`config.mk`:
```
export PLATFORM = ihp-sg13g2
export DESIGN_NAME = gray_counter
export DESIGN_NICKNAME = d
export VERILOG_FILES = /design/src/rtl/gray_counter_pkg.sv /design/src/rtl/gray_counter.sv
export SDC_FILE = /design/constraint.sdc
export NUM_CORES = 1
export LEC_CHECK = 0
export BUFFER_PORTS_ARGS = -buffer_cell sg13g2_buf_2
export CAP_MARGIN = 20
export CORE_UTILIZATION = 38
export CTS_CLUSTER_SIZE = 8
export DETAILED_ROUTE_END_ITERATION = 8
export PLACE_DENSITY = 0.61
export SLEW_MARGIN = 20
export SYNTH_ARGS = -nofsm -noshare
export SYNTH_HDL_FRONTEND = slang
export SYNTH_SLANG_ARGS = --single-unit
```
`constraint.sdc`:
```
create_clock -name clk -period 1.5 [get_ports clk]
set_input_delay 0.3 -clock clk [delete_from_list [all_inputs] [get_ports clk]]
set_output_delay 0.3 -clock clk [all_outputs]
set_load 0.01 [all_outputs]
```
`src/rtl/gray_counter_pkg.sv`:
```
// Shared Gray-code helpers and types for the Gray counter family.
// Width-generic conversions work on a maximum-width word and are masked to the caller's width.
package gray_pkg;

  localparam int GRAY_DEFAULT_W = 8;
  localparam int GRAY_MAX_W     = 64;

  typedef logic [GRAY_MAX_W-1:0] gray_word_t;

  typedef enum logic [1:0] {
    OP_HOLD,
    OP_LOAD,
    OP_UP,
    OP_DOWN
  } cnt_op_e;

  function automatic gray_word_t width_mask(input int w);
    gray_word_t m;
    if (w >= GRAY_MAX_W) m = '1;
    else                 m = (gray_word_t'(1) << w) - gray_word_t'(1);
    return m;
  endfunction

  function automatic gray_word_t bin2gray(input gray_word_t b, input int w);
    gray_word_t v;
    v = b & width_mask(w);
    return (v ^ (v >> 1));
  endfunction

  // Each binary bit is the running XOR of all Gray bits at or above it.
  function automatic gray_word_t gray2bin(input gray_word_t g, input int w);
    gray_word_t v;
    gray_word_t r;
    v = g & width_mask(w);
    r = '0;
    r[GRAY_MAX_W-1] = v[GRAY_MAX_W-1];
    for (int i = GRAY_MAX_W - 2; i >= 0; i--) begin
      r[i] = r[i+1] ^ v[i];
    end
    return r;
  endfunction

endpackage

```
`src/rtl/gray_counter.sv`:
```
// Registered binary/Gray up/down counter with synchronous load; Gray output is flop-driven.
// Optional feature: define GRAY_CNT_SAT_EN to saturate at the ends instead of wrapping.
module gray_counter
  import gray_pkg::*;
#(
  parameter int               WIDTH   = GRAY_DEFAULT_W,
  parameter logic [WIDTH-1:0] RST_VAL = '0
) (
  input  logic             clk,
  input  logic             rst_n,
  input  logic             en,
  input  logic             up,
  input  logic             load,
  input  logic [WIDTH-1:0] load_bin,
  output logic [WIDTH-1:0] bin_out,
  output logic [WIDTH-1:0] gray_out,
  output logic [WIDTH-1:0] gray_next,
  output logic             wrap
);

  localparam logic [WIDTH-1:0] RST_GRAY = WIDTH'(bin2gray(GRAY_MAX_W'(RST_VAL), WIDTH));

  cnt_op_e          op;
  logic [WIDTH-1:0] bin_q,  bin_d;
  logic [WIDTH-1:0] gray_q, gray_d;
  logic             wrap_q, wrap_d;

  // Load beats a step; direction only matters when stepping.
  always_comb begin
    op = OP_HOLD;
    if (load)    op = OP_LOAD;
    else if (en) op = up ? OP_UP : OP_DOWN;
  end

  always_comb begin
    // NOTE: every output of this block gets a default first, so no path can infer a latch.
    bin_d  = bin_q;
    wrap_d = 1'b0;
    case (op)
      OP_LOAD: bin_d = load_bin;
      OP_UP: begin
`ifdef GRAY_CNT_SAT_EN
        if (bin_q == '1) wrap_d = 1'b1;
        else             bin_d  = bin_q + WIDTH'(1);
`else
        bin_d  = bin_q + WIDTH'(1);
        wrap_d = (bin_q == '1);
`endif
      end
      OP_DOWN: begin
`ifdef GRAY_CNT_SAT_EN
        if (bin_q == '0) wrap_d = 1'b1;
        else             bin_d  = bin_q - WIDTH'(1);
`else
        bin_d  = bin_q - WIDTH'(1);
        wrap_d = (bin_q == '0);
`endif
      end
      default: ;
    endcase
    gray_d = WIDTH'(bin2gray(GRAY_MAX_W'(bin_d), WIDTH));
  end

  // NOTE: state flops use non-blocking assignments so all registers update together at the edge.
  always_ff @(posedge clk or negedge rst_n) begin
    if (!rst_n) begin
      bin_q  <= RST_VAL;
      gray_q <= RST_GRAY;
      wrap_q <= 1'b0;
    end else begin
      bin_q  <= bin_d;
      gray_q <= gray_d;
      wrap_q <= wrap_d;
    end
  end

  assign bin_out   = bin_q;
  assign gray_out  = gray_q;
  assign gray_next = gray_d;
  assign wrap      = wrap_q;

endmodule

```
## After elaboration in Yosys (flattened, before gate mapping)

Index checks and enable logic that the tools add are counted.
W data, S select, Z words.

- Register bits: 17
- Input port bits: 13
- Output and inout bits: 25
- Word-level logic and storage cells: 16

- Add/subtract/negate cells: 2
- Equality and inequality tests: 4
- Mux-type cells: 5
- Bitwise logic cells: 1
- Reductions and logical operators: 1

Operators with widths:

| operator | number |
|---|---|
| $pmux W8 S3 | 1 |
| $add A8 B1 Y8 const B | 1 |
| $eq A8 B8 Y1 const B | 1 |
| $logic_not A8 Y1 | 1 |
| $sub A8 B1 Y8 const B | 1 |
| $xor A8 B7 Y8 | 1 |
| $eq A2 B2 Y1 const B | 2 |
| $mux W2 | 2 |
| $eq A2 B1 Y1 const B | 1 |
| $pmux W1 S2 | 1 |
| $mux W1 | 1 |

## Logic depth before layout (Yosys ltp)

Gate-level depths: netlist of the first run.

- Depth after elaboration: 6
- Gate-level depth with buffers: 7
- Depth with buffers taken out: 6

## Worst setup path after synthesis of the first run

No wires, ideal clock.

- Kind: reg2out
- Start: register bin_q[0] (netlist: bin_out[0])
- End: output gray_next[5]
- Data arrival time: 1,108 ps
- Data required time: 1,200 ps
- Setup slack: 92 ps
- Stages on the path, launching flop included: 8
- Buffers on the path: 1
- Cells stage by stage: dfrbpq_1 buf_8 nand3_1 nor2_1 o21ai_1 xnor2_1 xnor2_1 o21ai_1

- Longest elaborated chain between the ends: 3
- Elaborated cells on any way between the ends: 4
- Those cells by class: 2 x add/sub; 1 x mux; 1 x bitwise

RTL lines:

| item | line | RTL |
|---|---|---|
| from (decl) | gray_counter.sv:24 | `logic [WIDTH-1:0] bin_q, bin_d;` |
| from (signal assigned) | gray_counter.sv:71 | `bin_q <= bin_d;` |
| $sub A8 B1 Y8 / $add A8 B1 Y8 (equally long branches) | gray_counter.sv:55, gray_counter.sv:46 |  |
| $pmux W8 S3 (*) | gray_counter.sv:39 | `case (op)` |
| $xor A8 B7 Y8 (*) | gray_counter_pkg.sv:27 | `return (v ^ (v >> 1));` |
| to (decl) | gray_counter.sv:17 | `output logic [WIDTH-1:0] gray_next,` |

Mark *: on every way between the ends. The rest lies on a longest branch, timed or not.

## Final worst setup path of the first run

- Start: register bin_q[0] (netlist: bin_out[0])
- End: register bin_q[2] (netlist: bin_out[2])

- Longest elaborated chain between the ends: 2
- Elaborated cells on any way between the ends: 3
- Those cells by class: 2 x add/sub; 1 x mux

RTL lines:

| item | line |
|---|---|
| $sub A8 B1 Y8 / $add A8 B1 Y8 (equally long branches) | gray_counter.sv:55, gray_counter.sv:46 |
| $pmux W8 S3 (*) | gray_counter.sv:39 |
| net bin_d[2] | gray_counter.sv:24 |

Mark *: on every way through the listed nets, which the timed path passes. The rest lies on a longest branch.

==> results of run 1 <==
-- metal layers --
metal,vias to the layer above,global-route usage,wire length [um]
Metal5,-,0,0
Metal4,0,0,126
Metal3,27,0.08011,1750
Metal2,508,0.1614,2491
Metal1,568,-,-
-- flip-flops by register name (all words and copies together), names as in the netlist --
signal    flops
gray_out      7
bin_out       8
wrap          1
-- report_power, final --
group	switching, mW	total [mW]	internal, mW
Combinational	0.180	0.371	0.191
Sequential	0.0294	0.693	0.664
Clock	0.0949	0.161	0.0660
-- how the worst max path moves through the flow --
stage | from | endpoint | cells past startpoint
2_1_floorplan | bin_out[0] | gray_next[5] | 7
3_3_place_gp | load | gray_next[6] | 8
3_5_place_dp | load | gray_next[6] | 8
4_1_cts | bin_out[0] | gray_next[4] | 8
5_1_grt | bin_out[0] | gray_next[6] | 8
6_report | bin_out[0] | bin_out[2] | 17
-- worst reg2reg max path, delay by kind of cell, from the launching register on --
| kind | cells | stage delay (ns) |
|---|---|---|
| flip-flops | 1 | 0.23 |
| XOR/XNOR | 1 | 0.10 |
| AO/OA/AOI/OAI | 2 | 0.25 |
| AND/OR/NAND/NOR | 1 | 0.11 |
| buffers and inverters | 13 | 0.90 |
-- timing repair --
item | CTS | global route
pin swaps | 19 | 19
gates resized for setup | 14 | 2
endpoints found under the setup margin | 8 | 10
setup buffers | 21 | 7
-- area by class of cell --
type / instances / area share
Multi-Input combinational cell: 77 / 0.3431
Sequential cell: 16 / 0.3060
Inverter: 6 / 0.01261
Clock buffer: 5 / 0.01751
Timing Repair Buffer: 96 / 0.3207
-- layout by cell type, fill, tap and decap left out --
cell / n
nor4_2: 2
and2_1: 1
nor3_1: 2
nand2_1: 7
dfrbpq_1: 11
buf_4: 1
xor2_1: 6
a21oi_2: 1
buf_1: 49
xnor2_1: 9
a21o_1: 1
buf_8: 3
nor4_1: 1
dfrbpq_2: 5
nor3_2: 3
inv_1: 6
nor2_1: 5
nor2_2: 1
a22oi_1: 1
a221oi_1: 2
and4_2: 1
a21oi_1: 1
or3_1: 2
nand4_1: 6
nand2b_1: 3
mux2_1: 2
nand3_1: 1
buf_2: 48
nor2b_1: 2
o21ai_1: 13
and3_1: 1
nand3b_1: 3
-- kinds of logic after synthesis --
logic type,share of synthesized area
flip-flops,0.4342
buffers and inverters,0.09045
AND/OR/NAND/NOR,0.2302
XOR/XNOR,0.1206
multiplexers,0.02010
AO/OA/AOI/OAI,0.1045
==> results.py, run 1 <==
metrics = {
    "status": {
        "run_status": "finished, violations left",
        "violations": "setup timing",
    },
    "yosys": {
        "yosysMostFrequentCell": "dfrbpq_1",
        "syn_nets": 120,
        "synth_warnings": 1,
        "synthTopCellsByCount": "dfrbpq_1, o21ai_1, xnor2_1, nand2_1",
        "synthTopCellsByArea": "dfrbpq_1, xnor2_1, o21ai_1, buf_8, xor2_1",
        "yosysTopAreaCell": "dfrbpq_1",
        "netlist.area_leader.share": 0.4342,
        "ys_ff_latch": 16,
        "yosysSeqAreaShare": 0.4342,
        "synthCells": 107,
        "syn-cell-area_sq_um": 1805,
        "synth.distinct_cells": 27,
        "avgSynthCellArea_sq_um": 16.87,
        "synth_ff_type": "dfrbpq_1",
    },
    "worst_hold_path": {
        "hold_class": "in -> async",
    },
    "grt": {
        "grt_pass1_vias": 1056,
        "grt_antenna_before_repair": 0,
        "grt_pass1_wl_um": 6717,
        "grt_max_degree": 9,
        "grt.overflow.total": 0,
        "track_usage": 0.05770,
    },
    "clock_tree": {
        "cts_sinks": 16,
        "cts_tree": "built",
        "cts.path.max_buffers": 2,
        "cts_made_buffers": 5,
        "clock_latency_ns": 0.18,
        "path_clk_slew_ns": 0.05,
        "htreeDepth": 2,
        "ctsHoldBuffers": 0,
        "cts_root_buffer": "buf_2",
    },
    "setup_path": {
        "required_ns": 1.58,
        "r2r-start": "bin_out[0]",
        "reg2reg_to": "bin_out[2]",
        "r2r_slack_ns": -0.19,
        "cp.arrival_ns": 1.77,
        "critPathKind": "reg -> reg",
        "start_kind": "flop",
        "worst-path-buf-inv": 13,
        "path_cells": "buf_1, buf_8, buf_8, and3_1, o21ai_1, xnor2_1, o21ai_1, buf_1, buf_1, buf_1, buf_1, buf_1, buf_1, buf_1, buf_1, buf_1, inv_1",
        "critPathSlowestCell": "dfrbpq_2",
        "slowest_delay_ns": 0.23,
        "path_max_fanout": 6,
        "worst_r2r_path_depth": 17,
        "endpoint_kind": "flop",
        "path_common_cell": "buf_1",
        "crit_family": "buffers and inverters",
    },
    "job": {
        "cap_viol_max_count": 0,
    },
    "sta": {
        "slew_viol_final": 0,
        "finalClockSkew_ns": 0.005737,
        "setup_viol": 9,
        "grt_setup_unrepaired": "true",
        "finalSetupTns_ns": -1.417,
        "max_freq_ghz": 0.5911,
        "worstMarginPinSlew_ns": 0.2287,
        "holdWs_ns": 0.2838,
        "min_period_ns": 1.692,
        "hold_viol": 0,
        "maxSlewHeadroom": 0.9088,
        "drv_fanout": 0,
        "layout_worst_path_cycle_share": 1.128,
        "fin_ws_ns": -0.1919,
    },
    "finish": {
        "diodes": 0,
        "postLayoutCoreUtil": 0.5874,
        "stdcell_area_sq_um": 2591,
        "synthToLayoutAreaGrowth_pct": 43.52,
        "fin_nets": 215,
        "drive_gt1_frac": 0.3250,
        "seq_area_sq_um": 792.9,
        "multi_input_area_sq_um": 889.1,
        "fin_cells": 200,
        "fillers": 253,
    },
    "pwr": {
        "irDropWorstVdd_mv": 3.399,
        "power_mw": 1.225,
        "pwr_density_cell_nw_per_um2": 472.9,
        "leakage_nw": 129.0,
    },
    "routing": {
        "dr.pass1.iters": 4,
        "drt_iter0_markers": 79,
        "drc_errors": 0,
        "postRouteWirelength_um": 4368,
        "drtAntennaViolNets": 0,
        "vias_per_cell": 5.515,
        "vias": 1103,
        "wl_per_cell_um": 21.84,
    },
    "floorplan": {
        "ios": 38,
        "die_area_sq_um": 10800,
        "tap-cell-count": 0,
        "die_x_um": 103.9,
        "die_y_um": 103.9,
        "start_util": 0.4093,
        "coreArea_sq_um": 4411,
        "num_rows": 17,
    },
    "placement": {
        "post_dp_cell_area_sq_um": 2263,
        "hpwlAfterDp_um": 3176,
        "pre_cts_ws_ns": -0.1183,
        "dp_cells": 167,
        "routabilityCongestion": 0.4893,
        "port_buffers": 37,
    },
}
Note: power is estimated with default switching activity, not from simulation.
==> run 2: changes to the inputs <==
SETUP_SLACK_MARGIN = 0.15   (was unset)
==> run 2 against run 1 <==
Net effect:
- non-clock buffer count rose by 16
- clock skew barely moved
- register-to-register slack got worse by 0.02 ns
- critical endpoint is now gray_next[7]
- sequential power barely moved
- first-iteration DRC count rose by 80%
- the run still ends with setup timing unresolved
- die area did not move
- cell count rose by 9.5%
- sequential share of layout area fell by 1.5 points
- fmax fell by 3.7%
- global-route usage rose by 0.37 points
- largest cell class is now non-clock buffers
==> results.py, run 2 (synthesis gave the netlist of run 1 again) <==
metrics = {
    "floorplan": {
        "start_util": 0.4093,
        "die_y_um": 103.9,
        "num_rows": 17,
        "die_area_sq_um": 10800,
        "tap-cell-count": 0,
        "coreArea_sq_um": 4411,
        "ios": 38,
        "die_x_um": 103.9,
    },
    "finish": {
        "synthToLayoutAreaGrowth_pct": 51.16,
        "largest_reg_flops": 8,
        "final_common_cell": "buf_1",
        "fin_nets": 231,
        "drive_gt1_frac": 0.3333,
        "diodes": 0,
        "mostFrequentLayoutCells": "buf_1, buf_2, o21ai_1",
        "fin_cells": 219,
    },
    "sta": {
        "fin_ws_ns": -0.2572,
        "finalClockSkew_ns": 0.005773,
        "min_period_ns": 1.757,
        "maxSlewHeadroom": 0.9161,
        "setup_viol": 11,
        "worstMarginPinSlew_ns": 0.2105,
        "hold_viol": 0,
        "holdWs_ns": 0.3089,
        "grt_setup_unrepaired": "true",
        "layout_worst_path_cycle_share": 1.171,
        "max_freq_ghz": 0.5691,
        "drv_fanout": 0,
        "slew_viol_final": 0,
    },
    "routing": {
        "drc_errors": 0,
        "dr.pass1.iters": 4,
        "drt_iter0_markers": 142,
        "drtAntennaViolNets": 0,
        "vias_per_cell": 5.379,
        "vias": 1178,
        "postRouteWirelength_um": 4739,
        "wl_per_cell_um": 21.64,
    },
    "grt": {
        "grt_max_degree": 9,
        "grt_antenna_before_repair": 0,
        "track_usage": 0.06137,
        "grt.overflow.total": 0,
        "grt_pass1_wl_um": 7279,
        "grt_pass1_vias": 1119,
    },
    "clock_tree": {
        "path_clk_slew_ns": 0.06,
        "cts.path.max_buffers": 2,
        "cts_made_buffers": 5,
        "clock_latency_ns": 0.19,
        "cts_root_buffer": "buf_2",
        "htreeDepth": 2,
        "ctsHoldBuffers": 0,
        "cts_sinks": 16,
        "cts_tree": "built",
    },
    "pwr": {
        "irDropWorstVdd_mv": 2.037,
        "leakage_nw": 119.5,
        "pwr_density_cell_nw_per_um2": 472.0,
    },
    "worst_hold_path": {
        "hold_class": "in -> async",
    },
    "status": {
        "run_status": "finished, violations left",
        "violations": "setup timing",
    },
    "setup_path": {
        "endpoint_kind": "primary output",
        "critPathSlowestCell": "dfrbpq_2",
        "crit_family": "buffers and inverters",
        "cp.arrival_ns": 1.46,
        "path_max_fanout": 5,
        "path_cells": "nand3_1, buf_2, buf_1, buf_1, o21ai_1, nand2b_1, and4_2, buf_1, a21oi_2, buf_2",
        "critPathKind": "reg -> out",
        "worst-path-buf-inv": 5,
        "required_ns": 1.20,
        "path_common_cell": "buf_1",
        "start_kind": "flop",
        "slowest_delay_ns": 0.22,
    },
    "placement": {
        "dp_cells": 161,
        "port_buffers": 37,
        "hpwlAfterDp_um": 3118,
        "pre_cts_ws_ns": -0.09154,
        "routabilityCongestion": 0.4727,
    },
    "job": {
        "cap_viol_max_count": 0,
    },
}
[run 2: changes by cell type in the layout (fill, tap and decap cells not counted), sizes merged]
cell / delta
buf: +19
[run 2: cell type report]
cell class / instances / area, sq um
clock buffer: 8 / 67.13
fill: 252 / 1682
inverter: 6 / 32.66
multi-input combinational: 77 / 892.7
sequential: 16 / 792.9
timing repair buffer: 112 / 943.5
[run 2: path summary, 6_finish.rpt]
check	from	end	slack, ns	depth (start not counted)
worst max register to register	bin_out[2]	wrap	-0.21	18
worst max-delay path	bin_out[2]	gray_next[7]	-0.26	10
min in group clk	load_bin[6]	bin_out[6]	0.32	2
worst min-delay path	rst_n	gray_out[1]	0.31	1
worst min register to register	bin_out[6]	wrap	0.50	3
max in group asynchronous	rst_n	gray_out[3]	0.92	2
[run 2: where the power goes]
| group | switching [mW] | internal (mW) | total [mW] |
|---|---|---|---|
| combinational | 0.192 | 0.211 | 0.403 |
| clock | 0.103 | 0.0883 | 0.191 |
| sequential | 0.0309 | 0.663 | 0.694 |
| total | 0.326 | 0.962 | 1.29 |
[run 2: what timing repair did]
item / in CTS / in global routing
pin swaps: 18 / 14
setup buffers: 38 / 12
resized for setup: 7 / 9
endpoints found under the setup margin: 8 / 12
[run 2: worst register-to-register path, stage by stage, from the launching register on]
cell      delay, ns
dfrbpq_2       0.21
buf_2          0.08
nor4_2         0.16
nand4_1        0.12
buf_2          0.12
buf_1          0.07
buf_1          0.06
buf_1          0.06
buf_1          0.06
buf_1          0.06
buf_2          0.08
buf_2          0.07
buf_2          0.07
buf_1          0.06
buf_1          0.07
buf_1          0.07
buf_1          0.07
nor2_2         0.04
a21o_1         0.07
[run 2: per-layer routing]
layer	routed length [um]	part of all wire	track usage	vias up
Metal5	0	0	0	-
Metal3	1856	0.39	0.07876	40
Metal1	-	-	-	604
Metal2	2708	0.57	0.1803	534
Metal4	174	0.037	0	0
[run 2: through the flow]
stage / setup TNS, ns / area (sq um) / util / total power [mW]
2_1_floorplan: 0 / 1816 / - / 0.8640
3_3_place_gp: -0.3178 / 2226 / 0.5047 / 1.003
3_5_place_dp: -0.5057 / 2226 / 0.5047 / 1.009
4_1_cts: -1.321 / 2611 / 0.5919 / 1.268
5_1_grt: -3.147 / 2729 / 0.6187 / 1.361
6_report: -1.795 / 2729 / 0.6187 / 1.288
==> run 3: changes to the inputs <==
CORE_MARGIN = 20   (was unset)
==> run 3 against run 2 <==
Net effect:
- the run still ends with setup timing unresolved
- via count is 11% lower
- wire length is 6.6% lower
- non-clock buffer count is 19 lower
- sequential share of layout area is 2.2 points higher
- global-route usage is 1.0 points lower
- fmax is 4.4% higher
- critical path type unchanged
- critical endpoint is now gray_next[6]
- largest cell class is now multi-input combinational cells
==> results.py, run 3 (synthesis gave the netlist of run 1 again) <==
metrics = {
    "pwr": {
        "power_switching_uw": 303.0,
        "p_seq_frac": 0.565,
        "p_sw_frac": 0.2461,
        "p_comb_frac": 0.286,
        "p_clk_frac": 0.149,
        "pwr_density_cell_nw_per_um2": 485.3,
        "p_int_uw": 928.0,
        "irDropWorstVdd_mv": 2.473,
        "leakage_nw": 127.5,
    },
    "finish": {
        "drive_gt1_frac": 0.3050,
        "largest_reg_flops": 8,
        "final_common_cell": "buf_1",
        "diodes": 0,
        "fin_nets": 212,
        "synthToLayoutAreaGrowth_pct": 40.50,
        "fillers": 267,
        "mostFrequentLayoutCells": "buf_1, buf_2, o21ai_1",
        "postLayoutCoreUtil": 0.5751,
    },
    "grt": {
        "grt.metal4_usage": 0,
        "use_metal2": 0.1476,
        "use_metal3": 0.06841,
        "track_usage": 0.05134,
        "grt.overflow.total": 0,
        "grt_busiest_layer": "Metal2",
        "grt_antenna_before_repair": 0,
        "grt_pass1_wl_um": 6724,
        "grt_max_degree": 9,
        "grt_pass1_vias": 1036,
    },
    "sta": {
        "setup_viol": 8,
        "hold_viol": 0,
        "maxSlewHeadroom": 0.9244,
        "finalSetupTns_ns": -0.9461,
        "worstMarginPinSlew_ns": 0.1895,
        "holdWs_ns": 0.3107,
        "finalClockSkew_ns": 0.003948,
        "fin_ws_ns": -0.1837,
        "max_freq_ghz": 0.5939,
        "drv_fanout": 0,
        "grt_setup_unrepaired": "true",
        "slew_viol_final": 0,
        "layout_worst_path_cycle_share": 1.122,
        "min_period_ns": 1.684,
    },
    "floorplan": {
        "start_util": 0.4093,
        "coreArea_sq_um": 4411,
        "die_area_sq_um": 11860,
        "ios": 38,
        "die_x_um": 108.9,
        "num_rows": 17,
        "die_y_um": 108.9,
        "tap-cell-count": 0,
    },
    "clock_tree": {
        "cts_tree": "built",
        "path_clk_slew_ns": 0.05,
        "cts.path.max_buffers": 2,
        "htreeDepth": 2,
        "cts_made_buffers": 5,
        "ctsHoldBuffers": 0,
        "cts_sinks": 16,
        "cts_root_buffer": "buf_2",
        "clock_latency_ns": 0.18,
    },
    "setup_path": {
        "cp.arrival_ns": 1.38,
        "critPathSlowestCell": "dfrbpq_2",
        "critPathKind": "reg -> out",
        "path_max_fanout": 6,
        "path_cells": "nand3_1, buf_2, buf_1, buf_1, o21ai_1, nand2b_1, and4_2, nor3_2, nand2b_1, buf_2",
        "start_kind": "flop",
        "required_ns": 1.20,
        "slowest_delay_ns": 0.22,
        "endpoint_kind": "primary output",
    },
    "routing": {
        "dr.pass1.iters": 4,
        "vias": 1052,
        "drt-metal2-wl_um": 2654,
        "vias_per_cell": 5.260,
        "drc_errors": 0,
        "drt_iter0_markers": 86,
        "wl_per_cell_um": 22.13,
        "drtAntennaViolNets": 0,
        "wl_metal4_um": 71,
        "dr_wl_metal3_um": 1699,
        "postRouteWirelength_um": 4425,
    },
    "placement": {
        "routabilityCongestion": 0.5306,
        "hpwlAfterDp_um": 3195,
        "port_buffers": 37,
    },
    "status": {
        "violations": "setup timing",
        "run_status": "finished, violations left",
    },
    "job": {
        "cap_viol_max_count": 0,
    },
    "worst_hold_path": {
        "hold_class": "in -> reg",
    },
}
[run 3: timing repair]
item                                    CTS  global route
setup buffers                            24             5
hold endpoints to repair                  0             0
pin swaps                                17             9
resized for setup                         6             2
endpoints found under the setup margin    8            10
cloned                                    0             0
[run 3: area by class of cell]
cell class,count,area [sq um],share of cell area
Multi-Input combinational cell,77,885.4,0.3491
Inverter,6,32.66,0.01288
Clock buffer,8,67.13,0.02647
Timing Repair Buffer,93,758.4,0.2990
Sequential cell,16,792.9,0.3126
[run 3: final timing paths]
check	startpoint	end	slack [ns]	cells past startpoint
min reg2reg	bin_out[6]	wrap	0.50	3
max reg2reg	bin_out[0]	bin_out[1]	-0.03	15
min in group asynchronous	rst_n	wrap	0.35	1
max	bin_out[0]	gray_next[6]	-0.18	10
max in group asynchronous	rst_n	bin_out[3]	0.91	2
min	load_bin[7]	bin_out[7]	0.31	3
[run 3: power groups by stage]
stage,clock network (mW),logic (mW),registers (mW)
after floorplan,0,0.150,0.714
after global routing,0.207,0.388,0.702
after CTS,0.189,0.347,0.696
after global placement,0,0.303,0.703
final,0.183,0.352,0.696
after detailed placement,0,0.307,0.702
[run 3: worst max-delay path: cells and delay by family (launching register included)]
| family | cells | cell delay [ns] |
|---|---|---|
| and+or+nand+nor | 5 | 0.53 |
| DFF | 1 | 0.22 |
| AOI/OAI and AO/OA | 1 | 0.08 |
| buffers and inverters | 4 | 0.37 |
[run 3: per-stage QoR]
stage          instances  setup slack (ns)  area (sq um)  power (mW)
2_1_floorplan        107            0.1020          1816      0.8640
3_3_place_gp         163           -0.1172          2223       1.005
3_5_place_dp         163           -0.1346          2223       1.009
4_1_cts              195           -0.1610          2491       1.232
5_1_grt              200           -0.3090          2537       1.296
6_report             200           -0.1837          2537       1.231
[run 3: routing by layer]
layer | part of all wire | vias up
Metal1 | - | 568
Metal2 | 0.60 | 469
Metal3 | 0.38 | 15
Metal4 | 0.016 | 0
Metal5 | 0 | -
